`config.mk`:
```
export PLATFORM = ihp-sg13g2
export DESIGN_NAME = lsu_rmw
export DESIGN_NICKNAME = d
export VERILOG_FILES = /design/src/rtl/lsu_pkg.sv /design/src/rtl/lsu_lane_mux.sv /design/src/rtl/lsu_rmw.sv
export SDC_FILE = /design/constraint.sdc
export NUM_CORES = 1
export LEC_CHECK = 0
export BUFFER_PORTS_ARGS = -buffer_cell sg13g2_buf_2
export CORE_ASPECT_RATIO = 1.75
export CORE_MARGIN = 25
export CORE_UTILIZATION = 30
export CTS_CLUSTER_SIZE = 6
export DETAILED_ROUTE_END_ITERATION = 8
export GPL_TIMING_DRIVEN = 1
export PLACE_DENSITY = 0.61
export SYNTH_ARGS = -nofsm -noshare
export SYNTH_HDL_FRONTEND = slang
export SYNTH_SLANG_ARGS = --single-unit
```
`constraint.sdc`:
```
create_clock -name clk -period 0.9 [get_ports clk]
set_input_delay 0 -clock clk [delete_from_list [all_inputs] [get_ports clk]]
set_output_delay 0 -clock clk [all_outputs]
set_load 0.02 [all_outputs]
```
`src/rtl/lsu_pkg.sv`:
```
// Shared encodings for the load/store unit: access sizes, memory write codes, FSM states.
package lsu_pkg;

    localparam logic [1:0] SZ_B = 2'b00;
    localparam logic [1:0] SZ_H = 2'b01;
    localparam logic [1:0] SZ_W = 2'b10;

    localparam logic [1:0] DMWR_NONE = 2'b00;
    localparam logic [1:0] DMWR_WORD = 2'b01;

    typedef enum logic [1:0] {
        StIdle,
        StAccess,
        StMergeWr,
        StResp
    } lsu_state_e;

    // Half needs addr[0] = 0, word (and the 11 alias) needs addr[1:0] = 0.
    function automatic logic is_misaligned(input logic [1:0] size, input logic [1:0] lo);
        logic mis;
        case (size)
            SZ_B:    mis = 1'b0;
            SZ_H:    mis = lo[0];
            default: mis = (lo != 2'b00);
        endcase
        return mis;
    endfunction

endpackage

```
`src/rtl/lsu_lane_mux.sv`:
```
// Little-endian lane steering: load extract/extend and sub-word store merge.
module lsu_lane_mux
    import lsu_pkg::*;
(
    input  logic [31:0] word,
    input  logic [1:0]  addr_lo,
    input  logic [1:0]  size,
    input  logic        is_unsigned,
    input  logic [31:0] wdata,
    output logic [31:0] load_data,
    output logic [31:0] merged
);

    logic [7:0]  byte_sel;
    logic [15:0] half_sel;

    // Pick the addressed lane and sign/zero-extend it for loads.
    always_comb begin
        case (addr_lo)
            2'd0:    byte_sel = word[7:0];
            2'd1:    byte_sel = word[15:8];
            2'd2:    byte_sel = word[23:16];
            default: byte_sel = word[31:24];
        endcase
        half_sel = addr_lo[1] ? word[31:16] : word[15:0];
        case (size)
            SZ_B:    load_data = {{24{~is_unsigned & byte_sel[7]}}, byte_sel};
            SZ_H:    load_data = {{16{~is_unsigned & half_sel[15]}}, half_sel};
            default: load_data = word;
        endcase
    end

    // Overlay the low byte/half of the store data onto the old word at its lane.
    always_comb begin
        merged = word;
        case (size)
            SZ_B: begin
                case (addr_lo)
                    2'd0:    merged[7:0]   = wdata[7:0];
                    2'd1:    merged[15:8]  = wdata[7:0];
                    2'd2:    merged[23:16] = wdata[7:0];
                    default: merged[31:24] = wdata[7:0];
                endcase
            end
            SZ_H: begin
                if (addr_lo[1]) merged[31:16] = wdata[15:0];
                else            merged[15:0]  = wdata[15:0];
            end
            default: merged = wdata;
        endcase
    end

endmodule

```
`src/rtl/lsu_rmw.sv`:
```
// Load/store controller in front of a word-wide data memory; sub-word stores become
// read-modify-write so the memory only ever sees full-word writes.
module lsu_rmw
    import lsu_pkg::*;
#(
    parameter int unsigned DM_AW = 7
) (
    input  logic             clk,
    input  logic             rst,
    input  logic             req_valid,
    output logic             req_ready,
    input  logic             req_we,
    input  logic [1:0]       req_size,
    input  logic             req_unsigned,
    input  logic [31:0]      req_addr,
    input  logic [31:0]      req_wdata,
    output logic             resp_valid,
    input  logic             resp_ready,
    output logic [31:0]      resp_rdata,
    output logic             resp_misalign,
    output logic [DM_AW-1:0] mem_addr,
    output logic [1:0]       mem_dmwr,
    output logic [31:0]      mem_wdata,
    input  logic [31:0]      mem_rdata
);

    lsu_state_e       state_q;
    logic             we_q;
    logic [1:0]       size_q;
    logic             uns_q;
    logic [1:0]       lo_q;
    logic [31:0]      wdata_q;
    logic [DM_AW-1:0] mem_addr_q;
    logic [31:0]      mem_wdata_q;
    logic [1:0]       dmwr_q;
    logic [31:0]      resp_rdata_q;
    logic             resp_mis_q;
    logic [31:0]      load_data;
    logic [31:0]      merged;

    // Address bits above the memory are intentionally dropped (wrap-around).
    logic unused_addr_hi;
    assign unused_addr_hi = ^req_addr[31:DM_AW+2];

    lsu_lane_mux u_lane_mux (
        .word        (mem_rdata),
        .addr_lo     (lo_q),
        .size        (size_q),
        .is_unsigned (uns_q),
        .wdata       (wdata_q),
        .load_data   (load_data),
        .merged      (merged)
    );

    // Handshake flags follow the state; write strobe is killed while reset is held.
    always_comb begin
        req_ready     = (state_q == StIdle);
        resp_valid    = (state_q == StResp);
        resp_rdata    = resp_rdata_q;
        resp_misalign = resp_mis_q;
        mem_addr      = mem_addr_q;
        mem_wdata     = mem_wdata_q;
        mem_dmwr      = rst ? DMWR_NONE : dmwr_q;
    end

    // Controller FSM with registered memory-side and response outputs.
    always_ff @(posedge clk) begin
        if (rst) begin
            state_q      <= StIdle;
            we_q         <= 1'b0;
            size_q       <= SZ_B;
            uns_q        <= 1'b0;
            lo_q         <= 2'b00;
            wdata_q      <= '0;
            mem_addr_q   <= '0;
            mem_wdata_q  <= '0;
            dmwr_q       <= DMWR_NONE;
            resp_rdata_q <= '0;
            resp_mis_q   <= 1'b0;
        end else begin
            case (state_q)
                StIdle: begin
                    if (req_valid) begin
                        we_q    <= req_we;
                        size_q  <= req_size;
                        uns_q   <= req_unsigned;
                        lo_q    <= req_addr[1:0];
                        wdata_q <= req_wdata;
                        if (is_misaligned(req_size, req_addr[1:0])) begin
                            resp_mis_q   <= 1'b1;
                            resp_rdata_q <= '0;
                            state_q      <= StResp;
                        end else begin
                            mem_addr_q <= req_addr[DM_AW+1:2];
                            state_q    <= StAccess;
                            // Word stores write straight away in ACCESS.
                            if (req_we && req_size[1]) begin
                                dmwr_q      <= DMWR_WORD;
                                mem_wdata_q <= req_wdata;
                            end
                        end
                    end
                end
                StAccess: begin
                    if (we_q && !size_q[1]) begin
                        mem_wdata_q <= merged;
                        dmwr_q      <= DMWR_WORD;
                        state_q     <= StMergeWr;
                    end else begin
                        if (!we_q) resp_rdata_q <= load_data;
                        dmwr_q      <= DMWR_NONE;
                        mem_addr_q  <= '0;
                        mem_wdata_q <= '0;
                        state_q     <= StResp;
                    end
                end
                StMergeWr: begin
                    dmwr_q      <= DMWR_NONE;
                    mem_addr_q  <= '0;
                    mem_wdata_q <= '0;
                    state_q     <= StResp;
                end
                StResp: begin
                    if (resp_ready) begin
                        resp_rdata_q <= '0;
                        resp_mis_q   <= 1'b0;
                        state_q      <= StIdle;
                    end
                end
                default: state_q <= StIdle;
            endcase
        end
    end

endmodule

```
# Word level (Yosys, flattened, before mapping)
# Index checks and enable logic that the tools add are counted.
# classes
bitwise	3
mux	44
n_eq_ne	14
n_reduce_logical	18
# op_table
cell	n
32-bit 2-to-1 mux	9
32-bit one-hot mux with 3 select lines	2
32-bit one-hot mux with 2 select lines	2
16-bit 2-to-1 mux	3
8-bit 2-to-1 mux	4
8-bit one-hot mux with 3 select lines	1
7-bit 2-to-1 mux	3
7-bit one-hot mux with 3 select lines	1
2-bit 2-to-1 mux	7
4-bit AND reduction	3
2-bit by 1-bit equality test with 1-bit output, second input constant	4
2-bit logical NOT	4
1-bit 2-to-1 mux	8
2-bit != test, second input constant	4
2-bit one-hot mux with 4 select lines	1
2-bit equality test, second input constant	3
2-bit by 1-bit != test with 1-bit output, second input constant	3
2-bit one-hot mux with 3 select lines	1
6-bit AND reduction	1
3-bit nonzero test	2
1-bit one-hot mux with 2 select lines	2
2-bit AND reduction	2
2-bit nonzero test	2
3-bit OR reduction	1
4 further kinds	6
# totals
out_inout_bits	76
regBits	114

# Longest topological paths before layout
# Gate-level depths: netlist of the first run.
# depth
ltp_word	8
ltp_mapped	9
depth_no_buf	6

# Cells and area by module
# A second synthesis of the first run with hierarchy kept.
# unflattened
hier_cells	832
hier_area_um2	12650.0
# modules_own_cells
mod	instances	cells_per_inst	area_each_um2	seq_area_each_um2
lsu_rmw	1	596	10282.0	5535.7
lsu_lane_mux	1	236	2368.0	0.0

# Worst setup path before layout of the first run
# OpenSTA, ideal clock, no wires.
# synth_timing
kind	reg2reg
from	reg state_q[0]
to	reg mem_wdata_q[24], in the netlist mem_wdata[24]
required_time_ps	775
setup_time_ps	125
setup_slack_ps	-124
path_stages_with_launch	9
arrival_ps	899
path_cell_list	dfrbpq_1 buf_8 nor2_2 o21ai_1 and2_2 buf_8 buf_16 o21ai_1 a21oi_1
# synth_between
elab_chain_cells	3
elab_cells_between_ends	9
cone_classes	eq/ne: 5; mux: 1; reduce/logical: 3
# synth_lines
element	line	rtl
start: declaration	lsu_rmw.sv:27	lsu_state_e state_q;
start signal: assignment	lsu_rmw.sv:69	state_q <= StIdle;
start signal: assignment	lsu_rmw.sv:92	state_q <= StResp;
start signal: assignment	lsu_rmw.sv:95	state_q <= StAccess;
2-bit logical NOT *	n/a	
via req_ready	lsu_rmw.sv:11	output logic req_ready,
2-bit by 1-bit != test with 1-bit output (no source line) (tied with other cells)	n/a	
4-bit AND reduction (no source line)	n/a	
end signal: assignment	lsu_rmw.sv:99	mem_wdata_q <= req_wdata;
end signal: assignment	lsu_rmw.sv:106	mem_wdata_q <= merged;
end: declaration	lsu_rmw.sv:34	logic [31:0] mem_wdata_q;
# The timed path passes the listed nets; every way through them passes the cells marked *.
# A chain may end at the register's enable or synchronous reset.

# Final worst setup path of the first run
# layout_timing
from	reg lo_q[1]
to	reg mem_wdata_q[15], in the netlist mem_wdata[15]
# layout_between
elab_chain_cells	5
elab_cells_between_ends	6
cone_classes	eq/ne: 1; mux: 5
# layout_lines
element	line	rtl
start: declaration	lsu_rmw.sv:31	logic [1:0] lo_q;
start signal: assignment	lsu_rmw.sv:87	lo_q <= req_addr[1:0];
2-bit by 1-bit equality test with 1-bit output	lsu_lane_mux.sv:38	case (addr_lo)
8-bit 2-to-1 mux	lsu_lane_mux.sv:38	
32-bit one-hot mux with 2 select lines *	lsu_lane_mux.sv:36	case (size)
32-bit 2-to-1 mux *	lsu_rmw.sv:105	if (we_q && !size_q[1]) begin
32-bit one-hot mux with 3 select lines *	lsu_rmw.sv:81	case (state_q)
# Mark *: on every way between the ends. The rest lies on a longest branch, timed or not.

==> results of run 1 <==
-- stage by stage --
step / instances / setup TNS [ns] / hold WS (ns)
6_report: 1091 / -9.45 / 0.0257
5_1_grt: 1091 / -14.78 / 0.0103
4_1_cts: 1080 / -10.39 / 0.00188
3_5_place_dp: 959 / -16.33 / 0.167
3_3_place_gp: 956 / -13.68 / 0.165
2_1_floorplan: 715 / -5.26 / 0.0994
-- per-layer routing --
layer,GRT usage (%),up-vias,wire (um)
Metal5,0,-,51
Metal4,0.305,3,1710
Metal3,10.3,181,12400
Metal2,20.7,2741,17600
Metal1,-,3108,-
-- power by group through the flow --
stage | logic [mW] | registers [mW] | clock network [mW]
finish | 3.00 | 6.52 | 4.13
global placement | 2.29 | 6.57 | 0
floorplan | 1.26 | 6.70 | 0
CTS | 2.80 | 6.53 | 4.22
global route | 3.23 | 6.56 | 4.37
detailed placement | 2.32 | 6.57 | 0
-- state kept, by name (all words and copies together), names as in the netlist --
name / count
resp_misalign: 1
mem_wdata: 32
dmwr_q: 1
lo_q: 2
uns_q: 1
we_q: 1
wdata_q: 16
size_q: 2
resp_rdata: 32
state_q: 2
mem_addr: 7
-- area by class of cell --
class	count	share of cell area [%]
Clock buffer	17	4.53
Tie cell	98	4.30
Multi-Input combinational cell	453	31.2
Inverter	5	0.197
Clock inverter	15	0.493
Sequential cell	97	28.8
Timing Repair Buffer	406	30.6
-- Yosys cell counts (2+ instances only) --
master,count
a21oi_1,105
nor2_2,2
buf_1,18
or2_1,4
buf_8,8
and2_1,3
dfrbpq_1,97
nor2_1,7
nor2b_2,3
nand2b_1,15
buf_2,22
a221oi_1,2
nand2_2,2
a22oi_1,41
nor2b_1,11
mux2_1,49
a21o_1,46
nand2_1,90
inv_1,4
o21ai_1,63
buf_16,2
buf_4,12
-- worst paths after layout --
check              endpoint           from  slack [ns]  cells past startpoint
max reg2reg   mem_wdata[15]        lo_q[1]       -0.17                      6
min reg2reg     mem_addr[2]    mem_addr[2]        0.29                      2
min          resp_rdata[17]  mem_rdata[17]        0.03                      4
max           mem_wdata[15]        lo_q[1]       -0.17                      6
-- cells by family (layout without fill, tap and decap cells) --
family                 after synthesis  after routing  share of synthesized area, %
multiplexers                        50             50                          9.02
buffers and inverters               67            443                          7.90
AND/OR/NAND/NOR                    145            145                          11.5
AO/OA/AOI/OAI                      258            258                          25.2
other                                2             98                         0.141
flip-flops                          97             97                          46.2
-- tightest hold or removal path, delay by kind of cell --
family	cells	cell delay, ns
AOI/OAI and AO/OA	2	0.13
buffers and inverters	1	0.09
and+or+nand+nor	1	0.06
-- timing repair --
action | in CTS | in global routing
resized for setup | 93 | 47
endpoints found under the setup margin | 95 | 95
pin swaps | 54 | 35
hold buffers | 68 | 0
hold endpoints to repair | 84 | 0
setup buffers | 21 | 14
==> run summary, run 1 <==
outcome: finished with violations
failing checks: max-fanout violations, negative setup slack
First DRT Iteration DRCs: 383
Hold Crit Class: primary input to flop
via count: 6,033
first-pass GRT wire length: 45.3 mm
slowest stage delay, CP: 0.22 ns
Primary FF master, synth: dfrbpq_1
FF/Latch Area: 4760 sq um
P_int: 10.7 mW
critical-path cell list: buf_4, buf_8, mux2_1, mux2_1, a22oi_1, a21oi_1
final worst slack: -0.168 ns
FMAX: 936 MHz
Final Util: 49.2%
drt drc: 0
worst-path fanout max: 7
total CTS buffers: 17
clock buffer depth: 2
top cell type's share of synthesized area: 46.2%
Period minus WS final: 1.07 ns
Lkg Pwr: 1210 nW
Comb power frac: 22.0%
DR pass1 iterations: 6
CP top delay family: multiplexers
vias per cell: 5.53
DIE WIDTH: 190 um
Final Hold Viols: 0
H-Tree Depth: 4
CTS Root Cell: buf_8
Flop pwr share: 47.8%
critical path's slowest cell: dfrbpq_2
PnR Total Power: 13.7 mW
GR Overflow Total: 0
worst vdd ir: 0.0153 V
worst path required time: 1.08 ns
multi-input combinational cell area: 5160 sq um
Synth Cell Area: 10,300 sq um
total length of routed wires: 31.8 mm
GPL Wtd Cong: 0.532
Worst Setup End Kind: flop
Clock transition at path regs: 0.03 ns
most common cell after layout, fill and taps aside: buf_2
Final setup viols: 94
placed cell areas: 13,400 sq um
pre-CTS setup slack: -0.292 ns
Seq cells post-synth: 97
final net count: 1,182
Cell variety after synth: 35
largest net degree at the start of global routing: 17
share of cells above drive strength 1: 34.1%
core area: 33,700 sq um
antenna cells: 0
final period utilization: 119%
Slew headroom: 90.5%
Worst Path Arrival: 1.25 ns
# rows: 64
Clk pwr share: 30.2%
largest area contributor in the netlist: dfrbpq_1
die area: 56,000 sq um
most frequent CP cell: mux2_1
crit path buf inv count: 2
most frequent cells in the layout: buf_2 (182), tiehi (97), buf_1 (96), dfrbpq_1 (91), dlygate4sd3_1 (68)
max-fanout violation count: 1
initial antenna violation count: 0
final instance area: 16,600 sq um
measured slew at the worst slew-check pin: 0.238 ns
Syn Area/Cell: 16.6 sq um
RSZ-0062 raised after global routing: yes
Antenna Nets Post-Route: 0
Synth Instances: 619
worst skew pair latency: 0.30 ns
Final Max Tran Viols: 0
Worst setup SP type: flop
critical path class: flop to flop
max_cap viols: 0
clock sink count: 97
n_taps: 0
Synth warnings: 1
Port-buffer cells: 155
die height: 295 um
CTS tree: built
I/O pin count: 180
switching pwr: 2.99 mW
initial core utilization: 30.5%
HPWL Detailed: 25.5 mm
Pwr Density: 825 nW/um^2
DR WL/cell: 29.1 um
Seq/Total Area, Yosys: 46.2%
ranking of synthesized cells by area: dfrbpq_1 (46%), a21oi_1 (9.3%), mux2_1 (8.6%), nand2_1 (6.4%), a21o_1 (5.7%)
Switching Share: 21.9%
Filler Cell Count: 1,977
Area Overhead vs Synth: 60.9%
Tot GR Track Use: 7.49%
number of global-route vias before repair: 5,965
clock skew: 0.00539 ns
Note: power is estimated with default switching activity, not from simulation.
==> run 2: changes to the inputs <==
--- a/config.mk
+++ b/config.mk
@@ -11,7 +11,7 @@
 export CORE_UTILIZATION = 30
 export CTS_CLUSTER_SIZE = 6
 export DETAILED_ROUTE_END_ITERATION = 8
-export GPL_TIMING_DRIVEN = 1
+export GPL_TIMING_DRIVEN = 0
 export PLACE_DENSITY = 0.61
 export SYNTH_ARGS = -nofsm -noshare
 export SYNTH_HDL_FRONTEND = slang
==> run 2 against run 1 <==
  * The flow still finishes with violations (max-fanout violations, negative setup slack)
  * Combinational power rose by 12%
  * Global-route usage is 0.38 points higher
  * Critical path depth increased by 3
  * Via count fell by 1.0%
  * Clock-buffer cell count did not move
  * Routed wire length up 6.2%
  * Die area did not move
==> run summary, run 2 (synthesized netlist as in run 1, its figures left out) <==
outcome: finished with violations
failing checks: max-fanout violations, negative setup slack
hold path cells: 4
max-fanout violation count: 1
FMAX: 857 MHz
final worst slack: -0.268 ns
first-pass GRT wire length: 47.1 mm
drt drc: 0
clock buffer depth: 2
critical path's slowest cell: dfrbpq_1
clock skew: 0.00592 ns
Pwr Density: 823 nW/um^2
Area Overhead vs Synth: 65.9%
CTS Root Cell: buf_8
number of global-route vias before repair: 6,109
setup_tns: -14.72 ns
# rows: 64
minimum hold slack: 0.0278 ns
I/O pin count: 180
DR pass1 iterations: 4
Lkg Pwr: 1200 nW
final period utilization: 130%
Worst setup SP type: flop
Antenna Nets Post-Route: 0
DIE WIDTH: 190 um
slowest stage delay, CP: 0.19 ns
initial core utilization: 30.5%
Tot GR Track Use: 7.87%
total length of routed wires: 33.8 mm
worst-path fanout max: 8
PnR Total Power: 14.0 mW
FF-to-FF path depth: 9
Final Max Tran Viols: 0
die height: 295 um
die area: 56,000 sq um
hold worst-path end: resp_rdata[23]
worst hold start: mem_rdata[23]
HPWL Detailed: 26.6 mm
worst r2r dst: mem_wdata[10]
worst path required time: 1.08 ns
CTS tree: built
Period minus WS final: 1.17 ns
Slew headroom: 89.2%
vias per cell: 5.67
GPL Wtd Cong: 0.525
Worst Setup End Kind: flop
Hold Crit Class: primary input to flop
critical path class: flop to flop
Worst Path Arrival: 1.35 ns
largest net degree at the start of global routing: 17
core area: 33,700 sq um
worst skew pair latency: 0.30 ns
worst r2r src: lo_q[1]
most frequent CP cell: buf_16
final net count: 1,144
initial antenna violation count: 0
Final setup viols: 95
share of cells above drive strength 1: 36.2%
RSZ-0062 raised after global routing: yes
GR Overflow Total: 0
First DRT Iteration DRCs: 384
n_taps: 0
critical-path cell list: buf_8, buf_16, buf_16, buf_16, buf_16, mux2_1, mux2_1, a22oi_1, a21oi_1
worst vdd ir: 0.0111 V
most common cell after layout, fill and taps aside: buf_2
measured slew at the worst slew-check pin: 0.271 ns
max_cap viols: 0
Port-buffer cells: 153
antenna cells: 0
most frequent cells in the layout: buf_2 (167), tiehi (97), dfrbpq_1 (94), dlygate4sd3_1 (70), o21ai_1 (63)
H-Tree Depth: 4
Clock transition at path regs: 0.03 ns
DR WL/cell: 32.1 um
via count: 5,972
clock sink count: 97
r2r setup slk: -0.27 ns
Final Hold Viols: 0
total CTS buffers: 17
==> run 2: changes by cell type in the layout (fill, tap and decap cells not counted), moves of 3 or more <==
cell	delta
a21oi_1	+12
nand2_1	-19
nand2_2	+19
dfrbpq_1	+3
buf_16	+17
a21oi_2	-12
dfrbpq_2	-3
buf_1	-54
buf_8	+9
buf_2	-15
==> run 2: per-layer routing <==
layer / vias up / wire length, um / global-route usage [%]
Metal5: - / 1 / 0
Metal4: 2 / 1760 / 0.690
Metal3: 172 / 13400 / 10.9
Metal2: 2760 / 18600 / 21.2
Metal1: 3038 / - / -
==> run 2: final cells by class <==
class,instances,area [sq um]
tie,98,711
timing repair buffer,310,4300
multi-input combinational,453,5140
inverter,5,32.7
fill,1945,16600
buffer,58,1290
sequential,97,4760
clock buffer,17,749
clock inverter,15,81.6
==> run 2: how the worst max path moves through the flow <==
stage | from | to | cells past startpoint
floorplan | state_q[0] | mem_wdata[24] | 8
global placement | lo_q[0] | mem_wdata[17] | 7
detailed placement | state_q[0] | mem_wdata[27] | 11
CTS | lo_q[1] | mem_wdata[13] | 9
global route | state_q[0] | mem_wdata[18] | 9
finish | lo_q[1] | mem_wdata[10] | 9
==> run 2: report_power, final <==
part	switching (mW)	internal, mW	total, mW
combinational	1.50	1.85	3.35
clock	1.45	2.71	4.17
sequential	0.162	6.36	6.52
==> run 2: worst max-delay path, delay by kind of cell (launching register included) <==
family / cells / cell delay, ns
buffers and inverters: 5 / 0.36
DFF: 1 / 0.19
AOI/OAI and AO/OA: 2 / 0.19
muxes: 2 / 0.32
==> run 2: stage by stage <==
step	instances	area, sq um	util [%]	setup WS (ns)
finish	1053	17100	50.7	-0.268
detailed placement	911	13000	38.6	-0.916
global route	1053	17100	50.7	-0.288
global placement	868	12700	37.7	-0.310
CTS	1044	16800	49.8	-0.244
floorplan	715	11300	-	-0.122
==> run 2: repair_timing <==
action / in CTS / in global routing
setup buffers: 33 / 11
hold buffers: 71 / 2
resized for setup: 205 / 39
endpoints found under the hold margin: 87 / 2
pin swaps: 82 / 38
setup endpoints to repair: 96 / 95
==> run 3: changes to the inputs <==
--- a/config.mk
+++ b/config.mk
@@ -5,14 +5,14 @@
 export SDC_FILE = /design/constraint.sdc
 export NUM_CORES = 1
 export LEC_CHECK = 0
-export BUFFER_PORTS_ARGS = -buffer_cell sg13g2_buf_2
 export CORE_ASPECT_RATIO = 1.75
 export CORE_MARGIN = 25
 export CORE_UTILIZATION = 30
 export CTS_CLUSTER_SIZE = 6
 export DETAILED_ROUTE_END_ITERATION = 8
+export DONT_BUFFER_PORTS = 1
 export GPL_TIMING_DRIVEN = 0
-export PLACE_DENSITY = 0.61
+export PLACE_DENSITY = 0.54
 export SYNTH_ARGS = -nofsm -noshare
 export SYNTH_HDL_FRONTEND = slang
 export SYNTH_SLANG_ARGS = --single-unit
==> run 3 against run 2 <==
  * The flow still finishes with violations (max-fanout violations, negative setup slack)
  * Power fell by 4.2%
  * Routed wire length increased by 1.1%
  * Clock power fell by 2%
  * Utilization fell by 5.6 points
  * Setup slack worse by 0.17 ns
  * Fmax fell by 13%
  * Critical path depth grew 3
  * Non-clock buffer count fell by 152
  * Flip-flop and latch count unchanged
  * Die area stayed put
  * Largest power group unchanged
  * Critical endpoint is now mem_wdata[26]
  * Critical path type unchanged
==> run summary, run 3 (synthesized netlist as in run 1, its figures left out) <==
outcome: finished with violations
failing checks: max-fanout violations, negative setup slack
P_int: 10.5 mW
FF/Latch Area: 4760 sq um
Metal3 routed WL: 14.0 mm
total length of routed wires: 34.1 mm
measured slew at the worst slew-check pin: 0.272 ns
core area: 33,700 sq um
switching pwr: 2.91 mW
vias per cell: 6.02
I/O pin count: 180
worst path required time: 1.07 ns
placed cell areas: 11,600 sq um
worst-path fanout max: 5
Tot GR Track Use: 8.16%
Worst setup SP type: flop
setup_tns: -30.67 ns
Port-buffer cells: 0
most common cell after layout, fill and taps aside: tiehi
Comb power frac: 19.2%
largest net degree at the start of global routing: 17
initial core utilization: 30.5%
Slew headroom: 89.2%
clock buffer depth: 2
H-Tree Depth: 4
most frequent cells in the layout: tiehi (97), dfrbpq_1 (95), dlygate4sd3_1 (80), a21oi_1 (64), o21ai_1 (63)
worst vdd ir: 0.00845 V
final net count: 992
total CTS buffers: 17
final period utilization: 149%
Worst Path Arrival: 1.52 ns
Area Overhead vs Synth: 47.6%
Clock transition at path regs: 0.03 ns
share of cells above drive strength 1: 22.5%
FMAX: 745 MHz
max_cap viols: 0
initial antenna violation count: 1
drt drc: 0
die height: 295 um
Final Util: 45.1%
final worst slack: -0.442 ns
max-fanout violation count: 1
DR pass1 iterations: 5
Filler Cell Count: 2,034
Worst Setup End Kind: flop
clock sink count: 97
Final Hold Viols: 0
worst skew pair latency: 0.30 ns
CTS tree: built
number of global-route vias before repair: 5,628
GPL Wtd Cong: 0.543
PnR Total Power: 13.5 mW
via count: 5,457
final instance area: 15,200 sq um
Final Max Tran Viols: 0
CTS Root Cell: buf_8
wire length on Metal4: 1.22 mm
Switching Share: 21.6%
non-filler cells, final: 906
DRT Metal2 WL: 19.0 mm
Antenna Nets Post-Route: 0
Final setup viols: 97
placed cells: 758
first-pass GRT wire length: 47.7 mm
Pwr Density: 886 nW/um^2
RSZ-0062 raised after global routing: yes
critical path class: flop to flop
Period minus WS final: 1.34 ns
# rows: 64
GR Overflow Total: 0
Flop pwr share: 50.3%
HPWL Detailed: 26.4 mm
DR WL/cell: 37.7 um
First DRT Iteration DRCs: 274
Lkg Pwr: 1280 nW
Hold Crit Class: primary input to flop
DIE WIDTH: 190 um
multi-input combinational cell area: 5060 sq um
Clk pwr share: 30.4%
die area: 56,000 sq um
clock skew: 0.00737 ns
n_taps: 0
==> run 3: cell types whose count changed in the layout (fill, tap and decap cells not counted), moves of 9 or more <==
cell	before	now
nand2_2	45	36
buf_16	44	35
nand2_1	47	56
dlygate4sd3_1	70	80
buf_8	53	38
buf_2	167	26
==> run 3: through the flow <==
stage	worst slack, ns	hold WS [ns]
global route	-0.566	-0.0142
floorplan	-0.122	0.0994
CTS	-0.455	0.00199
finish	-0.442	0.000436
detailed placement	-1.02	0.104
global placement	-0.350	0.101
==> run 3: metal layers <==
layer | vias up | share of wire [%] | track usage (%)
Metal5 | - | 0.015 | 0
Metal4 | 2 | 3.6 | 0.201
Metal3 | 127 | 41 | 11.7
Metal2 | 2577 | 56 | 22.0
Metal1 | 2751 | - | -
==> run 3: critical path: stages (launching register included) <==
cell and delay [ns]:
dfrbpq_2 0.20, buf_8 0.07, buf_1 0.10, buf_16 0.09, nand2_2 0.08, buf_1 0.11, and2_2 0.12, buf_8 0.09
buf_16 0.08, buf_16 0.07, buf_8 0.07, o21ai_1 0.08, a21oi_1 0.05
==> run 3: worst paths after layout <==
| check | from | slack [ns] | cells past startpoint | to |
|---|---|---|---|---|
| worst max-delay path | state_q[0] | -0.44 | 12 | mem_wdata[26] |
| worst min-delay path | mem_rdata[22] | 0.0004 | 3 | resp_rdata[6] |
| worst max register to register | state_q[0] | -0.44 | 12 | mem_wdata[26] |
| worst min register to register | dmwr_q[0] | 0.33 | 2 | dmwr_q[0] |
==> run 3: power by group through the flow <==
stage	clock [mW]	sequential [mW]	combinational, mW
after global placement	0	6.84	1.56
after global routing	4.36	6.82	2.77
after floorplan	0	6.70	1.26
final	4.10	6.77	2.59
after CTS	4.20	6.79	2.39
after detailed placement	0	6.84	1.66
==> run 3: repair_timing <==
action,CTS,global route
setup endpoints to repair,98,99
endpoints found under the hold margin,95,2
hold buffers,78,2
resized for setup,129,37
setup buffers,24,10
pin swaps,21,7
==> run 3: layout make-up <==
class | count | area share [%]
diodes | 5 | 0.179
inverters | 5 | 0.215
clock inverters | 15 | 0.538
plain buffers | 60 | 7.11
tie cells | 98 | 4.69
repair buffers | 156 | 17.7
flip-flops and latches | 97 | 31.3
multi-input cells | 453 | 33.3
clock buffers | 17 | 4.94
